### src/rtl/hazard_pkg.sv
// Shared hazard-unit types: forwarding-select encoding and divider sequencer states.
// Also used by the E-stage operand muxes, so keep the FWD_* encodings stable.
package hazard_pkg;

    typedef enum logic [1:0] {
        FWD_RD = 2'b00,
        FWD_W  = 2'b01,
        FWD_M  = 2'b10
    } fwd_sel_e;

    typedef enum logic [1:0] {
        DIV_IDLE = 2'b00,
        DIV_BUSY = 2'b01,
        DIV_DONE = 2'b10
    } div_state_e;

    localparam int unsigned CNT_W = 6;

    // Memory stage wins over Writeback because it holds the younger value.
    function automatic fwd_sel_e fwd_select(input logic       regwrite_m,
                                            input logic [4:0] rd_m,
                                            input logic       regwrite_w,
                                            input logic [4:0] rd_w,
                                            input logic [4:0] rs);
        if (regwrite_m && (rd_m != 5'd0) && (rd_m == rs)) begin
            return FWD_M;
        end else if (regwrite_w && (rd_w != 5'd0) && (rd_w == rs)) begin
            return FWD_W;
        end
        return FWD_RD;
    endfunction

endpackage

### src/rtl/div_seq.sv
// Iterative-divider sequencer: IDLE -> BUSY (DIV_CYCLES cycles) -> DONE -> IDLE.
// busy_o covers the start cycle plus BUSY; done_o is a one-cycle result-valid pulse.
module div_seq
    import hazard_pkg::*;
#(
    parameter int unsigned DIV_CYCLES = 32
) (
    input  logic clk,
    input  logic rst,
    input  logic start_i,
    output logic busy_o,
    output logic done_o
);

    localparam logic [CNT_W-1:0] CntLoad = CNT_W'(DIV_CYCLES - 1);

    div_state_e       state_q, state_d;
    logic [CNT_W-1:0] cnt_q, cnt_d;

    always_ff @(posedge clk) begin
        if (rst) begin
            state_q <= DIV_IDLE;
            cnt_q   <= '0;
        end else begin
            state_q <= state_d;
            cnt_q   <= cnt_d;
        end
    end

    always_comb begin
        state_d = state_q;
        cnt_d   = cnt_q;
        busy_o  = 1'b0;
        done_o  = 1'b0;
        unique case (state_q)
            DIV_IDLE: begin
                if (start_i) begin
                    state_d = DIV_BUSY;
                    cnt_d   = CntLoad;
                    busy_o  = 1'b1;
                end
            end
            DIV_BUSY: begin
                busy_o = 1'b1;
                if (cnt_q == '0) begin
                    state_d = DIV_DONE;
                end else begin
                    cnt_d = cnt_q - 1'b1;
                end
            end
            DIV_DONE: begin
                // start_i is deliberately ignored here; a new divide enters from IDLE.
                done_o  = 1'b1;
                state_d = DIV_IDLE;
            end
            default: state_d = DIV_IDLE;
        endcase
        if (rst) begin
            busy_o = 1'b0;
            done_o = 1'b0;
        end
    end

endmodule

### src/rtl/hazard_ctrl.sv
// Pipeline hazard unit: operand forwarding, load-use stall, branch flush, divider stall.
// Define HAZARD_PERF_CNT_EN to add stallcnt/flushcnt performance counters.
module hazard_ctrl
    import hazard_pkg::*;
#(
    parameter int unsigned DIV_CYCLES = 32
) (
    input  logic       clk,
    input  logic       rst,
    input  logic [4:0] rs1D,
    input  logic [4:0] rs2D,
    input  logic [4:0] rs1E,
    input  logic [4:0] rs2E,
    input  logic [4:0] rdE,
    input  logic [4:0] rdM,
    input  logic [4:0] rdW,
    input  logic       regwriteM,
    input  logic       regwriteW,
    input  logic       loadE,
    input  logic       pcsrcE,
    input  logic       divstartE,
    output logic [1:0] forwardaE,
    output logic [1:0] forwardbE,
    output logic       stallF,
    output logic       stallD,
    output logic       stallE,
    output logic       flushD,
    output logic       flushE,
    output logic       divbusy,
    output logic       divdoneE
`ifdef HAZARD_PERF_CNT_EN
    ,
    output logic [31:0] stallcnt,
    output logic [31:0] flushcnt
`endif
);

    fwd_sel_e fwd_a, fwd_b;
    logic     lwstall;
    logic     div_busy;
    logic     div_done;

    div_seq #(
        .DIV_CYCLES(DIV_CYCLES)
    ) u_div_seq (
        .clk    (clk),
        .rst    (rst),
        .start_i(divstartE),
        .busy_o (div_busy),
        .done_o (div_done)
    );

    always_comb begin
        fwd_a = fwd_select(regwriteM, rdM, regwriteW, rdW, rs1E);
        fwd_b = fwd_select(regwriteM, rdM, regwriteW, rdW, rs2E);
        if (rst) begin
            fwd_a = FWD_RD;
            fwd_b = FWD_RD;
        end
    end

    assign forwardaE = fwd_a;
    assign forwardbE = fwd_b;
    assign lwstall   = loadE && (rdE != 5'd0) && ((rdE == rs1D) || (rdE == rs2D));
    assign divbusy   = div_busy;
    assign divdoneE  = div_done;

    // Divider activity freezes the front end and masks branch/load hazards entirely.
    always_comb begin
        stallF = 1'b0;
        stallD = 1'b0;
        stallE = 1'b0;
        flushD = 1'b0;
        flushE = 1'b0;
        if (!rst) begin
            if (div_busy) begin
                stallF = 1'b1;
                stallD = 1'b1;
                stallE = 1'b1;
            end else if (pcsrcE) begin
                flushD = 1'b1;
                flushE = 1'b1;
            end else if (lwstall) begin
                stallF = 1'b1;
                stallD = 1'b1;
                flushE = 1'b1;
            end
        end
    end

`ifdef HAZARD_PERF_CNT_EN
    logic [31:0] stallcnt_q, stallcnt_d;
    logic [31:0] flushcnt_q, flushcnt_d;

    always_comb begin
        stallcnt_d = stallcnt_q + {31'b0, stallF};
        flushcnt_d = flushcnt_q + {31'b0, flushE};
    end

    always_ff @(posedge clk) begin
        if (rst) begin
            stallcnt_q <= '0;
            flushcnt_q <= '0;
        end else begin
            stallcnt_q <= stallcnt_d;
            flushcnt_q <= flushcnt_d;
        end
    end

    assign stallcnt = stallcnt_q;
    assign flushcnt = flushcnt_q;
`endif

endmodule

### config.mk
export PLATFORM = asap7
export DESIGN_NAME = hazard_ctrl
export DESIGN_NICKNAME = d
export VERILOG_FILES = /design/src/rtl/hazard_pkg.sv /design/src/rtl/div_seq.sv /design/src/rtl/hazard_ctrl.sv
export SDC_FILE = /design/constraint.sdc
export NUM_CORES = 1
export LEC_CHECK = 0
export ABC_AREA = 1
export BUFFER_PORTS_ARGS = -buffer_cell BUFx2_ASAP7_75t_R
export CORE_MARGIN = 1
export CORE_UTILIZATION = 52
export CORNER = BC
export DETAILED_ROUTE_END_ITERATION = 10
export GPL_TIMING_DRIVEN = 0
export PLACE_DENSITY = 0.86
export SYNTH_ARGS = -nofsm -noshare
export SYNTH_HDL_FRONTEND = slang
export SYNTH_SLANG_ARGS = --single-unit
### constraint.sdc
# times in ps, capacitances in fF
create_clock -name clk -period 440 [get_ports clk]
set_input_delay 88 -clock clk [delete_from_list [all_inputs] [get_ports clk]]
set_output_delay 88 -clock clk [all_outputs]
set_load 2 [all_outputs]
==> results.cfg <==
[status]
status = complete, no violations

[synthesis]
yosys_warnings = 1
synth_area_leader_cell = XNOR2x2
netlist_instances = 117
avgSynthCellArea_um2 = 0.129
synthTopCellsByArea = XNOR2x2, DFFHQNx1, AOI21x1
ys.flop_type = DFFHQNx1
yosysSeqAreaShare = 0.155
synth.most_common_cell = XNOR2x2
synth_top_cell_area_share = 0.266
synth_seq_cells = 8
synth.distinct_cells = 22
synth_nets = 159
synth_common_cells = XNOR2x2, NOR2x1, AND3x1
async_reset_ff_frac = 0
synth_area_um2 = 15.1

[placed_design]
placed_area_um2 = 19.9
gp_congestion = 0.486
placed_cells = 206
hpwl_um = 276
portBuffers = 51

[drt]
drcViolationCount = 0
dr.pass1.iters = 2
postRouteAntennaNets = 0
vias = 1132
vias_per_cell = 5.42
totalWireLength_um = 291
drt_iter0_drc = 16
wl_per_cell_um = 1.39

[setup_path]
reg2reg_from = u_div_seq.cnt_q[1]$_SDFFE_PP0P_
start_kind = input pin
critical_path_class = in -> out
required_ps = 352
end_kind = output pin
r2r-end = u_div_seq.cnt_q[0]$_SDFFE_PP0P_
critPathMaxFanout = 3
worstPathArrival_ps = 205
r2r_setup_slack_ps = 294
worstRegToRegCells = 4

[grt]
grt.total_usage = 0.0740
grt_max_degree = 11
grt_first_pass_wirelength_um = 502
grt_pass1_vias = 1277
grt.overflow.total = 0

[clocking]
cts_max_level = 1
cts-root-buf = BUFx2
cts_tree = done
ctsHoldBuffers = 0
numCtsBuffers = 3
clk_pin_slew_ps = 11
cts_setup_buffers = 0
ctsResizeCount = 0
cts_sinks = 8
cts_max_path_buffers = 2
worst_skew_pair.late_latency_ps = 27

[finish]
n_antenna_cell = 0
area_delta_synth_final_pct = 33.5
fillers = 163
final_cells = 209
num-nets-final = 215
post-route-util = 0.733
drive_gt1_frac = 0.596
stdcell_area_um2 = 20.1

[sta]
slew_headroom = 0.827
skew_ps = 1.58
final.period_utilization = 0.667
tightest_slew_ps = 55.5
rsz0062_at_grt = no
hold_violations = 0
fin_crit_ps = 293
setup_viol = 0
setup-tns-final_ps = 0
final-max-slew-violation-count = 0
max_freq_mhz = 3410

[floorplanning]
start_util = 0.549
rows = 19
die-area_um2 = 54.5
fp.dieW_um = 7.38
core_area_um2 = 27.4
ios = 53
die_h_um = 7.38

[run]
maxCapViolations = 0

[hold_path]
hold_end = u_div_seq.cnt_q[5]$_SDFFE_PP0P_
holdPathStages = 1
min-delay-start = u_div_seq.cnt_q[5]$_SDFFE_PP0P_
hp-class = reg -> reg

[power_and_ir_drop]
ir_worst_vdd_uv = 3940
powerDensity_nw_per_um2 = 6340
leakage_nw = 13.3
finalPower_uw = 128
report_power, final:
group | total [mW] | switching, mW | internal, mW
clock | 0.0181 | 0.00901 | 0.00912
combinational | 0.0712 | 0.0319 | 0.0393
sequential | 0.0382 | 0.00524 | 0.0330
cell usage in the layout, fill, tap and decap left out:
cell / netlist / routed
DFFHQNx1: 8 / 8
INVx2: 2 / 2
XNOR2x2: 25 / 25
BUFx2: 3 / 57
AND2x2: 2 / 2
AO21x1: 4 / 4
NAND3x2: 1 / 1
INVx1: 5 / 5
OR3x1: 2 / 2
NOR2x1: 12 / 12
AOI21x1: 10 / 10
AND3x1: 11 / 11
NAND3x1: 3 / 3
NOR3x1: 2 / 2
OA21x2: 2 / 2
BUFx6f: 1 / 1
AND4x2: 1 / 1
XOR2x2: 7 / 7
NAND2x1: 7 / 7
OAI21x1: 5 / 5
OR2x2: 3 / 3
NOR2x2: 1 / 1
stage by stage:
stage                     hold WS, ps  setup slack, ps
after CTS                        41.2              146
after global routing             41.8              143
after global placement           40.5              148
after floorplan                  39.7              173
final                            41.4              147
after detailed placement         40.9              146
critical path: stages:
cell,delay (ps)
BUFx2,14
XNOR2x2,26
NAND3x1,14
NOR2x1,11
OAI21x1,14
OAI21x1,10
BUFx2,14
BUFx2,14
cell type report:
class,instances,area (µm²),area share
buffer,4,0.365,0.0181
clock buffer,3,0.219,0.0109
inverter,7,0.335,0.0167
multi-input combinational,98,12.0,0.598
sequential,8,2.33,0.116
tap,38,1.11,0.0551
timing repair buffer,51,3.72,0.185
worst max path at each step:
stage	cells past startpoint	from	end	slack (ps)
6_report	8	rdE[1]	stallF	147
5_1_grt	8	rdE[1]	stallF	143
4_1_cts	8	rdE[1]	stallF	146
3_5_place_dp	8	rdE[1]	stallF	146
3_3_place_gp	8	rdE[1]	stallF	148
2_1_floorplan	6	divstartE	stallF	173
cell families after synthesis:
group | Yosys count | share of synthesized area
AOI/OAI and AO/OA | 21 | 0.153
xor gates and xnor gates | 32 | 0.341
buffers and inverters | 11 | 0.0465
DFF | 8 | 0.155
and+or+nand+nor | 45 | 0.305
registers in the layout, summed over array words and instances, names as in the netlist:
register / count
u_div_seq.state_q: 2
u_div_seq.cnt_q: 6
per-layer routing:
layer | routed length, µm | vias up | global-route usage
M7 | 0 | - | 0
M6 | 0 | 0 | 0
M5 | 27 | 0 | 0.0481
M4 | 35 | 24 | 0.0367
M3 | 143 | 64 | 0.159
M2 | 84 | 555 | 0.118
M1 | - | 489 | -
(Power assumes the default switching activity.)
